## config.mk

```make
export PLATFORM = asap7
export DESIGN_NAME = seg7_scan_driver_flat
export DESIGN_NICKNAME = d
export VERILOG_FILES = /design/src/rtl/seg7_pkg.sv /design/src/rtl/seg7_scan_driver_if.sv /design/src/rtl/bin2bcd_seq.sv /design/src/rtl/seg7_scan_driver.sv /design/src/flat_wrapper.sv
export SDC_FILE = /design/constraint.sdc
export NUM_CORES = 1
export LEC_CHECK = 0
export BUFFER_PORTS_ARGS = -buffer_cell BUFx2_ASAP7_75t_R
export CORE_ASPECT_RATIO = 1.75
export CORE_MARGIN = 1
export CORE_UTILIZATION = 55
export CORNER = TC
export CTS_BUF_LIST = BUFx4_ASAP7_75t_R BUFx8_ASAP7_75t_R
export CTS_CLUSTER_SIZE = 8
export DETAILED_ROUTE_END_ITERATION = 10
export PLACE_DENSITY = 0.86
export SYNTH_ARGS = -nofsm -noshare
export SYNTH_HDL_FRONTEND = slang
export SYNTH_SLANG_ARGS = --single-unit
```

## constraint.sdc

```tcl
# times in ps, capacitances in fF
create_clock -name clk -period 780 [get_ports clk]
set_input_delay 117 -clock clk [delete_from_list [all_inputs] [get_ports clk]]
set_output_delay 117 -clock clk [all_outputs]
set_load 10 [all_outputs]
```

## src/rtl/seg7_pkg.sv

```systemverilog
// -----------------------------------------------------------------------------
// seg7_pkg
// Shared types, constants and the segment decoder for the 7-segment scan
// driver and its binary-to-BCD conversion engine.
//   bcd_digit_t  : one packed BCD digit
//   cvt_state_t  : conversion FSM states
//   SEG_LUT      : active-low {g,f,e,d,c,b,a} patterns for digits 0-9
//   seg_decode() : digit -> segment pattern, dash for non-decimal codes
// -----------------------------------------------------------------------------
package seg7_pkg;

  typedef logic [3:0] bcd_digit_t;

  typedef enum logic [1:0] {
    IDLE   = 2'd0,
    SHIFT  = 2'd1,
    COMMIT = 2'd2
  } cvt_state_t;

  localparam int unsigned BIN_W      = 10;
  localparam int unsigned BCD_W      = 16;
  localparam int unsigned SHIFT_LAST = 9;  // shift cycles are numbered 0..9

  localparam logic [6:0] SEG_LUT [10] = '{
    7'h40, 7'h79, 7'h24, 7'h30, 7'h19,
    7'h12, 7'h02, 7'h78, 7'h00, 7'h10
  };
  localparam logic [6:0] SEG_BLANK = 7'h7F;
  localparam logic [6:0] SEG_DASH  = 7'h3F;

  // Codes above 9 cannot come out of the converter; show a dash if one does.
  function automatic logic [6:0] seg_decode(input bcd_digit_t d);
    logic [6:0] seg;
    if (d > 4'd9) begin
      seg = SEG_DASH;
    end else begin
      seg = SEG_LUT[d];
    end
    return seg;
  endfunction

endpackage

```

## src/rtl/seg7_scan_driver_if.sv

```systemverilog
// -----------------------------------------------------------------------------
// seg7_scan_driver_if
// Load/status and display-pin bundle of the 7-segment scan driver.
//   value[9:0]   : binary value to show        (master -> slave)
//   load         : 1-cycle capture strobe      (master -> slave)
//   busy         : conversion in progress      (slave -> master)
//   bcd_ready    : new digits committed pulse  (slave -> master)
//   led_out[6:0] : active-low segments {g..a}  (slave -> master)
//   anode[3:0]   : active-low one-hot anodes   (slave -> master)
// -----------------------------------------------------------------------------
interface seg7_scan_driver_if;

  logic [9:0] value;
  logic       load;
  logic       busy;
  logic       bcd_ready;
  logic [6:0] led_out;
  logic [3:0] anode;

  modport master (
    output value, load,
    input  busy, bcd_ready, led_out, anode
  );

  modport slave (
    input  value, load,
    output busy, bcd_ready, led_out, anode
  );

endinterface

```

## src/rtl/bin2bcd_seq.sv

```systemverilog
// -----------------------------------------------------------------------------
// bin2bcd_seq
// Sequential double-dabble converter: 10-bit binary to four BCD digits.
// One shift per cycle, 10 shift cycles, then a single COMMIT cycle.
//   clk, rst_n : clock, synchronous active-low reset
//   start      : capture bin and begin (accepted only in IDLE)
//   bin[9:0]   : binary input, sampled only on an accepted start
//   busy       : high from the cycle after start through COMMIT
//   done       : high during the COMMIT cycle; bcd is final then
//   bcd[15:0]  : BCD working/result register, digit 0 in [3:0]
// -----------------------------------------------------------------------------
module bin2bcd_seq
  import seg7_pkg::*;
(
  input  logic             clk,
  input  logic             rst_n,
  input  logic             start,
  input  logic [BIN_W-1:0] bin,
  output logic             busy,
  output logic             done,
  output logic [BCD_W-1:0] bcd
);

  cvt_state_t       state_q, state_d;
  logic [3:0]       cnt_q, cnt_d;
  logic [BIN_W-1:0] sr_q, sr_d;
  logic [BCD_W-1:0] bcd_q, bcd_d;
  logic             busy_q, busy_d;
  logic             done_q, done_d;
  logic [BCD_W-1:0] bcd_adj;

  // Add 3 to every nibble that is 5 or more so the following shift carries correctly.
  function automatic logic [BCD_W-1:0] add3_all(input logic [BCD_W-1:0] b);
    logic [BCD_W-1:0] r;
    r = b;
    for (int i = 0; i < 4; i++) begin
      if (b[i*4 +: 4] >= 4'd5) begin
        r[i*4 +: 4] = b[i*4 +: 4] + 4'd3;
      end else begin
        r[i*4 +: 4] = b[i*4 +: 4];
      end
    end
    return r;
  endfunction

  // Next-state, datapath and status computation for the conversion FSM.
  always_comb begin
    state_d = state_q;
    cnt_d   = cnt_q;
    sr_d    = sr_q;
    bcd_d   = bcd_q;
    bcd_adj = add3_all(bcd_q);

    case (state_q)
      IDLE: begin
        if (start) begin
          sr_d    = bin;
          bcd_d   = '0;
          cnt_d   = 4'd0;
          state_d = SHIFT;
        end else begin
          state_d = IDLE;
        end
      end
      SHIFT: begin
        // Max input is 1023, so the adjusted MSB is always 0 and drops off.
        bcd_d = (bcd_adj << 1) | {{(BCD_W-1){1'b0}}, sr_q[BIN_W-1]};
        sr_d  = sr_q << 1;
        cnt_d = cnt_q + 4'd1;
        if (cnt_q == 4'(SHIFT_LAST)) begin
          state_d = COMMIT;
        end else begin
          state_d = SHIFT;
        end
      end
      COMMIT: begin
        state_d = IDLE;
      end
      default: begin
        state_d = IDLE;
      end
    endcase

    // Status is registered from the next state so it lines up with state_q.
    busy_d = (state_d != IDLE);
    done_d = (state_d == COMMIT);
  end

  // State, datapath and status registers.
  always_ff @(posedge clk) begin
    if (!rst_n) begin
      state_q <= IDLE;
      cnt_q   <= 4'd0;
      sr_q    <= '0;
      bcd_q   <= '0;
      busy_q  <= 1'b0;
      done_q  <= 1'b0;
    end else begin
      state_q <= state_d;
      cnt_q   <= cnt_d;
      sr_q    <= sr_d;
      bcd_q   <= bcd_d;
      busy_q  <= busy_d;
      done_q  <= done_d;
    end
  end

  assign busy = busy_q;
  assign done = done_q;
  assign bcd  = bcd_q;

endmodule

```

## src/rtl/seg7_scan_driver.sv

```systemverilog
// -----------------------------------------------------------------------------
// seg7_scan_driver
// Display back-end: converts a 10-bit value to BCD and time-multiplexes the
// digits onto a 4-digit common-anode 7-segment display.
//   clk, rst_n : clock, synchronous active-low reset
//   bus        : seg7_scan_driver_if.slave (value/load in; busy, bcd_ready,
//                led_out, anode out)
// Parameters:
//   REFRESH_DIV : clocks each digit stays lit (>= 2)
//   BLANK_LEAD  : 1 blanks leading zero digits (digit 0 is always shown)
// -----------------------------------------------------------------------------
module seg7_scan_driver
  import seg7_pkg::*;
#(
  parameter int unsigned REFRESH_DIV = 100_000,
  parameter bit          BLANK_LEAD  = 1'b1
) (
  input  logic               clk,
  input  logic               rst_n,
  seg7_scan_driver_if.slave  bus
);

  localparam int unsigned         CNT_W   = $clog2(REFRESH_DIV);
  localparam logic [CNT_W-1:0]    CNT_MAX = CNT_W'(REFRESH_DIV - 1);

  logic             cvt_busy;
  logic             cvt_done;
  logic [BCD_W-1:0] cvt_bcd;

  logic [CNT_W-1:0] refresh_q, refresh_d;
  logic [1:0]       scan_q, scan_d;
  logic [BCD_W-1:0] digits_q, digits_d;
  logic [6:0]       led_q, led_d;
  logic [3:0]       anode_q, anode_d;
  bcd_digit_t       cur_digit;
  logic             blank;

  bin2bcd_seq u_cvt (
    .clk   (clk),
    .rst_n (rst_n),
    .start (bus.load),
    .bin   (bus.value),
    .busy  (cvt_busy),
    .done  (cvt_done),
    .bcd   (cvt_bcd)
  );

  // Refresh counter, scan index, digit commit and next output pattern.
  always_comb begin
    if (refresh_q == CNT_MAX) begin
      refresh_d = '0;
      scan_d    = scan_q + 2'd1;
    end else begin
      refresh_d = refresh_q + CNT_W'(1);
      scan_d    = scan_q;
    end

    // All four digits are swapped together so a scan never mixes old and new.
    if (cvt_done) begin
      digits_d = cvt_bcd;
    end else begin
      digits_d = digits_q;
    end

    // A digit is a leading zero when it and every digit above it are zero.
    case (scan_q)
      2'd0: begin
        cur_digit = digits_q[3:0];
        blank     = 1'b0;
      end
      2'd1: begin
        cur_digit = digits_q[7:4];
        blank     = (digits_q[15:4] == 12'd0);
      end
      2'd2: begin
        cur_digit = digits_q[11:8];
        blank     = (digits_q[15:8] == 8'd0);
      end
      2'd3: begin
        cur_digit = digits_q[15:12];
        blank     = (digits_q[15:12] == 4'd0);
      end
      default: begin
        cur_digit = 4'd0;
        blank     = 1'b0;
      end
    endcase

    if (BLANK_LEAD && blank) begin
      led_d = SEG_BLANK;
    end else begin
      led_d = seg_decode(cur_digit);
    end
    anode_d = ~(4'b0001 << scan_q);
  end

  // Scan state, committed digits and registered display pins.
  always_ff @(posedge clk) begin
    if (!rst_n) begin
      refresh_q <= '0;
      scan_q    <= 2'd0;
      digits_q  <= '0;
      led_q     <= SEG_BLANK;
      anode_q   <= 4'hF;
    end else begin
      refresh_q <= refresh_d;
      scan_q    <= scan_d;
      digits_q  <= digits_d;
      led_q     <= led_d;
      anode_q   <= anode_d;
    end
  end

  assign bus.busy      = cvt_busy;
  assign bus.bcd_ready = cvt_done;
  assign bus.led_out   = led_q;
  assign bus.anode     = anode_q;

endmodule

```

## src/flat_wrapper.sv

```systemverilog
// flat-port wrapper written by rule: the top's interface ports become plain ports
module seg7_scan_driver_flat import seg7_pkg::*;
#(
  parameter int unsigned REFRESH_DIV = 100_000,
  parameter bit          BLANK_LEAD  = 1'b1
)
  (clk, rst_n, bus_value, bus_load, bus_busy, bus_bcd_ready, bus_led_out, bus_anode);
  seg7_scan_driver_if bus_i ();
  input  logic clk;
  input  logic rst_n;
  input wire logic [$bits(bus_i.value)-1:0] bus_value;
  input wire logic [$bits(bus_i.load)-1:0] bus_load;
  output wire logic [$bits(bus_i.busy)-1:0] bus_busy;
  output wire logic [$bits(bus_i.bcd_ready)-1:0] bus_bcd_ready;
  output wire logic [$bits(bus_i.led_out)-1:0] bus_led_out;
  output wire logic [$bits(bus_i.anode)-1:0] bus_anode;
  assign bus_i.value = bus_value;
  assign bus_i.load = bus_load;
  assign bus_busy = bus_i.busy;
  assign bus_bcd_ready = bus_i.bcd_ready;
  assign bus_led_out = bus_i.led_out;
  assign bus_anode = bus_i.anode;
  seg7_scan_driver #(.REFRESH_DIV(REFRESH_DIV), .BLANK_LEAD(BLANK_LEAD)) u_core (.clk(clk), .rst_n(rst_n), .bus(bus_i));
endmodule
```

[Word level (Yosys, flattened, before mapping)]
Memories as Yosys holds them, arrays and structs flattened.
Cells that the tools add are included.
Storage, ports and cells
  register bits: 80
  memory bits (read-only): 112
  input port bits: 13
  output and inout bits: 13
  word-level logic and storage cells: 68
  memories kept: 1
Memories
  (name not given): words 16, width 7, rd ports 1, clocked after memory_dff 0, write ports 0, line seg7_pkg.sv:37  | seg = SEG_LUT[d];
Cells by class
  add/subtract/negate cells: 7
  order comparisons: 6
  equality and inequality tests: 8
  shift operators: 1
  muxes and demuxes: 18
  bitwise operators: 4
  reductions and logical operators: 11
Operators with widths (number)
  $pmux 16 s2: 1
  $mux 7: 3
  $pmux 10 s2: 1
  $add 17x1->17 const B: 1
  $eq 17x17->1 const B: 1
  $ge 4x3->1 const B: 4
  $mux 16: 1
  $mux 4: 4
  $or 16x1->16: 1
  $pmux 4 s4: 1
  $add 4x2->4 const B: 3
  $logic_not 12->1: 1
  $mux 10: 1
  $logic_not 8->1: 1
  $pmux 4 s2: 1
  $eq 2x2->1 const B: 3
  $ge 5x5->1 const B: 1
  $not 4->5: 1
  $add 4x1->4 const B: 1
  $eq 2x1->1 const B: 2
  $eq 4x4->1 const B: 1
  $gt 4x4->1 const B: 1
  $logic_not 2->1: 2
  $logic_not 4->1: 1
  other kinds (15): 17

[Depth between registers and ports, before layout]
Gate-level depths: netlist of run 1.
  depth in word-level cells: 7
  depth in mapped cells: 7
  depth with buffers taken out: 5

[Modules after synthesis]
A second synthesis of run 1 with hierarchy kept.
Second synthesis, totals
  cells, all modules: 423
  area total of the unflattened synthesis: 54.865 um^2
Modules (own cells, without submodules)
  seg7_scan_driver: times used 1, cells an instance 233, area each 30.603 um^2, seq. area each 13.414 um^2
  bin2bcd_seq: times used 1, cells an instance 190, area each 24.261 um^2, seq. area each 9.623 um^2

[Least setup slack after synthesis of run 1]
Ideal clock, no wire load.
  path type: register to register
  start point: register u_core.refresh_q[0]
  end point: register u_core.refresh_q[16]
  library setup time: 15.0 ps
  data arrival time: 264.9 ps
  required time: 765.0 ps
  setup slack: 500.1 ps
  stages on the path, launching flop included: 6
  buffers on the path: 0
  clock period less this slack: 279.9 ps
  cells stage by stage: DFFHQNx1 OR5x2 OR3x2 OR5x1 XNOR2x1 AND2x4
Between the ends
  word-level cells in the longest chain between the ends: 2
  elaborated cells on any way between the ends: 3
  classes of those cells: add/sub: 1; eq/ne: 1; reduce/logical: 1
RTL lines
  start, declared: line seg7_scan_driver.sv:30  | logic [CNT_W-1:0] refresh_q, refresh_d;
  start signal, assigned: line seg7_scan_driver.sv:106  | refresh_q <= refresh_d;
  parallel branches: the longest is 2 deep, another holds $add 17x1->17
Parallel ways; which one is timed is not known.
A chain may end at the register's enable or synchronous reset.

[Final worst setup path of run 1]
  start point: input rst_n
  end point: register u_core.refresh_q[1]
Between the ends
  word-level cells in the longest chain between the ends: 2
RTL lines
  start, declared: line flat_wrapper.sv:10  | input logic rst_n;
  $not 1->1 (no source line)
  $reduce_or 2->1 (no source line)
No other way between the ends.

==> results of run 1 <==
registers in the layout (all words and copies together), names as in the netlist:
register / flops
u_core.u_cvt.sr_q: 10
u_core.bus.anode: 4
u_core.u_cvt.busy: 1
u_core.bus.led_out: 7
u_core.scan_q: 2
u_core.u_cvt.cnt_q: 4
u_core.refresh_q: 17
u_core.u_cvt.state_q: 2
u_core.digits_q: 16
u_core.u_cvt.bcd: 16
metal layers:
metal,up-vias,share of wire (%)
M1,1523,-
M2,1890,35
M3,124,57
M4,26,5.5
M5,2,2.9
M6,0,0
M7,-,0
metrics by stage:
step,hold slack [ps],area [um^2],std cells,util (%),power (mW)
floorplan,55.4,56.4,426,-,0.143
global placement,57.2,59.5,528,59.1,0.145
detailed placement,57.6,59.5,528,59.1,0.145
CTS,57.9,61.3,544,60.9,0.215
global route,60.4,61.3,544,60.9,0.219
finish,57.9,61.3,544,60.9,0.214
power breakdown:
| part | internal, mW | leakage (nW) | switching [mW] |
|---|---|---|---|
| Sequential | 0.122 | 17.4 | 0.00197 |
| Clock | 0.0290 | 1.92 | 0.0446 |
| Combinational | 0.00622 | 36.3 | 0.0102 |
| Total | 0.157 | 55.7 | 0.0568 |
worst max path at each step:
stage                           end           startpoint  slack [ps]
2_1_floorplan  u_core.refresh_q[16]  u_core.refresh_q[0]         500
3_3_place_gp   u_core.refresh_q[15]                rst_n         353
3_5_place_dp   u_core.refresh_q[15]                rst_n         346
4_1_cts         u_core.refresh_q[1]                rst_n         418
5_1_grt         u_core.refresh_q[5]                rst_n         402
6_report        u_core.refresh_q[1]                rst_n         415
worst reg2reg max path, stage delays in order, from the launching register on:
cell	delay (ps)
DFFHQNx1	100
INVx2	64
AOI211x1	39
OR4x1	61
OA21x2	28
OR3x1	28
cell families (layout without fill, tap and decap cells):
group / count (synthesis) / after routing / synth area share [%]
AND/OR/NAND/NOR: 153 / 153 / 24.7
AO/OA/AOI/OAI: 119 / 119 / 26.0
flip-flops: 79 / 79 / 40.9
buffers and inverters: 68 / 88 / 6.47
XOR/XNOR: 7 / 7 / 2.02
Yosys cell counts:
cell type	instances	area share [%]
XNOR2x1	1	0.31
AO21x1	26	4.0
BUFx3	1	0.16
AO22x1	3	0.70
AO221x1	1	0.26
AOI21x1	1	0.21
OAI22x1	1	0.26
OAI21x1	5	1.0
INVx2	1	0.10
AND3x1	24	3.7
AO32x1	10	2.1
AND2x2	28	4.3
INVx1	45	3.5
OR2x2	6	0.93
AND5x1	2	0.41
AOI211x1	15	4.7
NAND2x1	50	7.8
XNOR2x2	5	1.4
OA21x2	18	3.3
OR2x4	1	0.21
BUFx2	21	2.7
NOR2x1	10	1.6
AO31x2	1	0.41
OR3x1	12	1.9
AO211x2	6	2.5
OR4x1	3	0.54
OR4x2	1	0.21
OR3x2	1	0.18
OR5x1	3	0.62
XOR2x2	1	0.28
OR5x2	1	0.23
OA211x2	32	6.6
AND2x4	1	0.26
DFFHQNx1	79	41
AND4x1	10	1.8
final cells by class:
type / instances / area [um^2]
clock buffer: 10 / 1.09
clock inverter: 6 / 0.729
fill: 509 / 39.4
inverter: 46 / 2.03
multi-input combinational: 279 / 29.7
sequential: 79 / 23.0
tap: 98 / 2.86
timing repair buffer: 26 / 1.91
==> metrics, run 1 <==
Setup Buffers After CTS 0; CTS tree done; GRT Residual Overflow 0; Num CTS Buffers 9; worst endpoint required time 842 ps; die height 15.4 um; Worst Path Buf+Inv 2; commonest non-fill, non-tap cells in the layout 79 x DFFHQNx1, 50 x NAND2x1, 45 x INVx1; M2 Track Usage GR 13.7%; RePlAce Congestion 0.530; Rows 49; Post-DP HPWL 607 um; fraction of layout cells with a size suffix above 1 32.5%; gr busiest metal M3; Finish-stage setup viols 0; Fmax 2740 MHz; CP delay by family, top buffers and inverters; htree depth 3; Max FO, Critical Path 45; Net Count, Synth 439; slowest stage delay, CP 104 ps; hold path endpoint u_core.u_cvt.sr_q[1]; final clock skew 5.70 ps; # diodes 0; Max rail drop VDD 0.000780 V; Pre-antenna DRT Iters 4; max-cap violations 0; Slew HR 35.6%; Syn Std Cell Area 56.4 um^2; gr usage total 7.24%; first-pass GRT wire length 1430 um; Final #Nets 454; Register-to-Register Path Depth 5; M3 wire len 475 um; crit path time final 365 ps; Pins Over Slew Limit 0; crit end category flip-flop; Worst R2R End u_core.bus.led_out[4]; hold path depth 1; Levels on crit path 4; critical path launch point type input pin; port bufs 25; RSZ-0062 raised after global routing no; wire per inst 1.54 um; GR Util M3 16.2%; Yosys reg bits 79; largest net degree at the start of global routing 46; GRT M4 Usage 2.02%; Hold Fails Final Rpt 0; worst min path class reg2reg; die width 9.65 um; cells along the critical path BUFx2 -> INVx1 -> NOR2x1 -> AND2x2; initial DRC count 90; Vias 3565; Core Region 101 um^2; Skew-Pair Late Insertion Delay 66 ps; sequential share of the synthesized area 40.9%; post_cts resized 0; CTS Hold Bufs 0; PD cells 3480 nW/um^2; WL M2 290 um; clock slew at reported path FFs 27 ps; Leakage 55.7 nW; maximum buffer depth of the clock tree 2; Crit-path slowest cell INVx1; Worst R2R Setup Slack 456 ps; Placement Setup Slack 346 ps; Arrival @ worst endpoint 427 ps; Routed WL 838 um; CTS Sinks 79; YS warnings 1; Tcrit/Tclk final 46.8%; M4 WL post-DR 46 um; Crit Reg-Reg Startpoint u_core.scan_q[0]; via/cell ratio 6.55; area of the die 149 um^2; worst setup margin 415 ps; CTS root buffer BUFx4; antenna-violating nets left 0; status completed; Layout area overhead 8.82%; worst slew pin tran 206 ps; critical path type in2reg; Post-route DRC 0; io pins 26; Starting Density 56.0%; commonest non-fill, non-tap cell in the layout DFFHQNx1; Netlist cell types 35; setup tns final 0 ps; number of global-route vias before repair 3469; Hold Startpoint u_core.u_cvt.sr_q[1]; Syn Inst Count 426; Mean Syn Cell Area 0.132 um^2
No activity file was read; power rests on OpenSTA's default activity.
==> run 2, diff against run 1 <==
==> constraint.sdc (replaced) <==
# times in ps, capacitances in fF
create_clock -name clk -period 370 [get_ports clk]
set_input_delay 55.5 -clock clk [delete_from_list [all_inputs] [get_ports clk]]
set_output_delay 55.5 -clock clk [all_outputs]
set_load 10 [all_outputs]
==> run 2 against run 1 <==
Net effect: register-to-register slack got worse by 390 ps; critical path depth decreased by 1; clock power increased by 130%; total power increased by 120%; hold slack got worse by 32 ps; non-clock buffer count increased by 7; die area unchanged; via count increased by 2.0%; routed wire length increased by 3.7%; critical path type is now reg2out; critical endpoint is now bus_bcd_ready.
==> metrics, run 2 (same netlist as run 1, synthesis figures left out) <==
Most flops, register u_core.refresh_q; Vias 3637 (+2.0%); antenna-violating nets left 0 (unchanged); hold slack 25.5 ps (-32.4 ps); CTS Sinks 79 (unchanged); Rows 49 (unchanged); clock slew at reported path FFs 30 ps (+4 ps); worst slew pin tran 110 ps (-96.0 ps); Hold Fails Final Rpt 0 (unchanged); Starting Density 56.0% (unchanged); CTS Hold Bufs 0 (unchanged); Pins Over Slew Limit 0 (unchanged); max FFs per register 17 (unchanged); wire per inst 1.58 um (+2.4%); fill count 510 (+0.20%); first-pass GRT wire length 1480 um (+3.9%); io pins 26 (unchanged); status completed; post-place instance area 60.1 um^2 (+1.0%); Worst Path Buf+Inv 3 (+1); worst endpoint required time 315 ps (-528 ps); htree depth 3 (unchanged); worst min path class in2reg; Max FO, Critical Path 40 (-11%); max-cap violations 0 (unchanged); GRT Residual Overflow 0 (unchanged); maximum buffer depth of the clock tree 2 (unchanged); commonest non-fill, non-tap cells in the layout 79 x DFFHQNx1, 50 x NAND2x1, 45 x INVx1; Finish-stage setup viols 0 (unchanged); Layout area overhead 10.9%; number of global-route vias before repair 3584 (+3.3%); post-route cell area 62.5 um^2 (+1.9%); CTS tree done; M3 wire len 514 um (+8.2%); crit path time final 330 ps; Tcrit/Tclk final 89.2%; Skew-Pair Late Insertion Delay 66 ps (about the same); Max rail drop VDD 0.00214 V (+170%); gr usage total 7.58% (+0.34 points); Crit-path slowest cell DFFHQNx1; WL M2 287 um (-1.0%); Post-route DRC 0 (unchanged); initial DRC count 75 (-17%); fraction of layout cells with a size suffix above 1 33.6% (+1.0 points); Setup Buffers After CTS 0 (unchanged); commonest non-fill, non-tap cell in the layout DFFHQNx1; via/cell ratio 6.60 (+0.72%); M4 WL post-DR 50 um (+8.7%); Core Region 101 um^2 (unchanged); CTS root buffer BUFx4; cells along the critical path BUFx3 -> INVx1 -> BUFx2; largest net degree at the start of global routing 45 (-2.2%); crit end category primary output; CP delay by family, top buffers and inverters; die width 9.65 um (unchanged); Post-DP HPWL 643 um (+6.0%); Fmax 3030 MHz; Num CTS Buffers 9 (unchanged); PD cells 7470 nW/um^2 (+110%); Arrival @ worst endpoint 274 ps (-153 ps); RSZ-0062 raised after global routing no; # diodes 0 (unchanged); area of the die 149 um^2 (unchanged); setup tns final 0 ps (unchanged); post-layout util 62.1% (+1.2 points); port bufs 25 (unchanged); Slew HR 65.6% (+30 points); final clock skew 5.55 ps (-0.154 ps); slowest stage delay, CP 78 ps (-25 ps); die height 15.4 um (unchanged); post_cts resized 0 (unchanged); Leakage 57.0 nW (+2.4%); Final #Nets 461 (+1.5%); RePlAce Congestion 0.571 (+7.7%); Pre-antenna DRT Iters 3 (-1); critical path launch point type flip-flop; Routed WL 869 um (+3.7%); Overall Power 0.467 mW (+120%); critical path type reg2out
run 2: worst reg2reg max path, delay by kind of cell (launching register included):
family	cells	stage delay [ps]
flip-flops	1	72
AND/OR/NAND/NOR	4	198
XOR/XNOR	1	18
run 2: worst paths after layout:
kind,to,cells after the start,slack [ps],start
min reg2reg,u_core.u_cvt.sr_q[7],1,58,u_core.u_cvt.sr_q[7]
max reg2reg,u_core.refresh_q[16],5,70,u_core.refresh_q[0]
max,bus_bcd_ready,3,40,u_core.u_cvt.state_q[1]
min,u_core.u_cvt.sr_q[0],3,25,bus_value[0]
run 2: final cells by class:
type                       count  area [um^2]  area share (%)
inverter                      46         2.03            3.24
multi-input combinational    279         29.7            47.5
clock buffer                   9        0.919            1.47
clock inverter                 7         1.49            2.38
timing repair buffer          33         2.52            4.03
sequential                    79         23.0            36.8
tap                           98         2.86            4.57
run 2: routing by layer:
metal	GRT usage, %	share of wire (%)
M7	0	0
M6	0	0
M5	2.16	2.0
M4	2.30	5.8
M3	18.2	59
M2	13.5	33
run 2: power breakdown:
group / internal (mW) / switching (mW)
registers: 0.256 / 0.00419
logic: 0.0141 / 0.0218
clock network: 0.0598 / 0.111
total: 0.330 / 0.137
run 2: metrics by stage:
stage,setup WS [ps],std cells
final,40.1,551
after floorplan,90.1,426
after global routing,27.9,551
after CTS,40.5,551
after detailed placement,75.2,535
after global placement,80.5,535
==> run 3, diff against run 2 <==
--- a/config.mk
+++ b/config.mk
@@ -13,7 +13,7 @@
 export CTS_BUF_LIST = BUFx4_ASAP7_75t_R BUFx8_ASAP7_75t_R
 export CTS_CLUSTER_SIZE = 8
 export DETAILED_ROUTE_END_ITERATION = 10
-export PLACE_DENSITY = 0.86
+export PLACE_DENSITY = 0.75
 export SYNTH_ARGS = -nofsm -noshare
 export SYNTH_HDL_FRONTEND = slang
 export SYNTH_SLANG_ARGS = --single-unit
==> constraint.sdc (replaced) <==
# times in ps, capacitances in fF
create_clock -name clk -period 370 [get_ports clk]
set_input_delay 74 -clock clk [delete_from_list [all_inputs] [get_ports clk]]
set_output_delay 74 -clock clk [all_outputs]
set_load 10 [all_outputs]
==> run 3 against run 2 <==
Net effect: die area unchanged; fmax grew 11%; flip-flop and latch count unchanged; sequential share of layout area is 0.46 points higher; clock skew shrank 1.3 ps; global-route usage shrank 0.12 points; largest cell class unchanged; non-clock buffer count unchanged; setup slack improved by 34 ps; design area fell by 1.2%.
==> metrics, run 3 (same netlist as run 1, synthesis figures left out) <==
status completed; commonest non-fill, non-tap cell in the layout DFFHQNx1; Post-route DRC 0 (unchanged); Routed WL 858 um (-1.3%); CTS Hold Bufs 0 (unchanged); Placed Cells 535 (unchanged); CTS tree done; RePlAce Congestion 0.550 (-3.7%); Vias 3611 (-0.71%); post-place instance area 60.1 um^2 (unchanged); Tcrit/Tclk final 80.0% (-9.1 points); crit path time final 296 ps (-33.7 ps); io pins 26 (unchanged); die height 15.4 um (unchanged); die width 9.65 um (unchanged); number of global-route vias before repair 3571 (-0.36%); Num CTS Buffers 9 (unchanged); Skew-Pair Late Insertion Delay 64 ps (-2 ps); max FFs per register 17 (unchanged); CTS Sinks 79 (unchanged); worst slew pin tran 131 ps (+21.0 ps); CTS root buffer BUFx4; clock slew at reported path FFs 26 ps (-4 ps); critical path launch point type flip-flop; Core Region 101 um^2 (unchanged); antenna-violating nets left 0 (unchanged); GRT Residual Overflow 0 (unchanged); setup tns final 0 ps (unchanged); worst min path class in2reg; PD cells 7300 nW/um^2 (-2.3%); Final #Nets 461 (unchanged); Layout area overhead 9.57%; fraction of layout cells with a size suffix above 1 33.6% (unchanged); via/cell ratio 6.55 (-0.71%); Most flops, register u_core.refresh_q; Setup Buffers After CTS 0 (unchanged); Pins Over Slew Limit 0 (unchanged); Arrival @ worst endpoint 348 ps (+74 ps); Finish-stage setup viols 0 (unchanged); Starting Density 56.0% (unchanged); gr usage total 7.46% (-0.12 points); commonest non-fill, non-tap cells in the layout 79 x DFFHQNx1, 50 x NAND2x1, 45 x INVx1; Max rail drop VDD 0.00176 V (-18%); Leakage 56.8 nW (-0.38%); Slew HR 59.0% (-6.6 points); first-pass GRT wire length 1450 um (-2.4%); port bufs 25 (unchanged); area of the die 149 um^2 (unchanged); worst endpoint required time 422 ps (+108 ps); Multi-input gate area 29.7 um^2 (unchanged); crit end category flip-flop; post_cts resized 0 (unchanged); hold slack 46.2 ps (+20.8 ps); Pre-antenna DRT Iters 4 (+1); filler-free cell count of the finished design 551 (unchanged); post-route cell area 61.8 um^2 (-1.2%); # diodes 0 (unchanged); critical path type reg2reg; Post-DP HPWL 637 um (-0.90%); initial DRC count 83 (+11%); Hold Fails Final Rpt 0 (unchanged); fill count 558 (+9.4%); final clock skew 4.22 ps (-1.33 ps); max-cap violations 0 (unchanged); Max FO, Critical Path 7 (-83%); Rows 49 (unchanged); RSZ-0062 raised after global routing no; htree depth 3 (unchanged); wire per inst 1.56 um (-1.3%); largest net degree at the start of global routing 45 (unchanged); maximum buffer depth of the clock tree 2 (unchanged); Fmax 3380 MHz (+11%); Storage cell area 23.0 um^2 (unchanged)
## run 3: layer usage
layer  share of wire [%]  GRT usage [%]  wire length [um]
M2                    35           13.5               304
M5                   2.6           2.82                22
M4                   5.1           2.13                44
M3                    57           17.3               487
M6                     0              0                 0
M7                     0              0                 0
## run 3: area by class of cell
class,instances,area share (%)
Clock buffer,10,1.77
Inverter,46,3.28
Clock inverter,6,0.873
Sequential cell,79,37.3
Tap cell,98,4.63
Multi-Input combinational cell,279,48.1
Timing Repair Buffer,33,4.08
## run 3: power by group
group	internal, mW	switching [mW]
registers	0.256	0.00415
logic	0.0138	0.0215
clock network	0.0614	0.0932
total	0.332	0.119
## run 3: path summary, 6_finish.rpt
| path | from | endpoint | slack [ps] | cells past startpoint |
|---|---|---|---|---|
| hold reg to reg | u_core.u_cvt.sr_q[6] | u_core.u_cvt.sr_q[6] | 57 | 1 |
| setup / recovery | u_core.refresh_q[0] | u_core.refresh_q[16] | 74 | 5 |
| hold / removal | bus_value[0] | u_core.u_cvt.sr_q[0] | 46 | 3 |
| setup reg to reg | u_core.refresh_q[0] | u_core.refresh_q[16] | 74 | 5 |
## run 3: metrics by stage
| step | worst slack [ps] | power [mW] | utilization (%) |
|---|---|---|---|
| 3_5_place_dp | 74.7 | 0.307 | 59.7 |
| 3_3_place_gp | 80.5 | 0.306 | 59.7 |
| 2_1_floorplan | 90.1 | 0.301 | - |
| 5_1_grt | 65.5 | 0.461 | 61.3 |
| 4_1_cts | 73.2 | 0.453 | 61.3 |
| 6_report | 73.8 | 0.451 | 61.3 |
## run 3: critical path, cell delays in order (launching register included)
cell	delay (ps)
DFFHQNx1	71
OR5x2	67
OR3x2	50
OR5x1	58
XNOR2x1	17
AND2x4	20
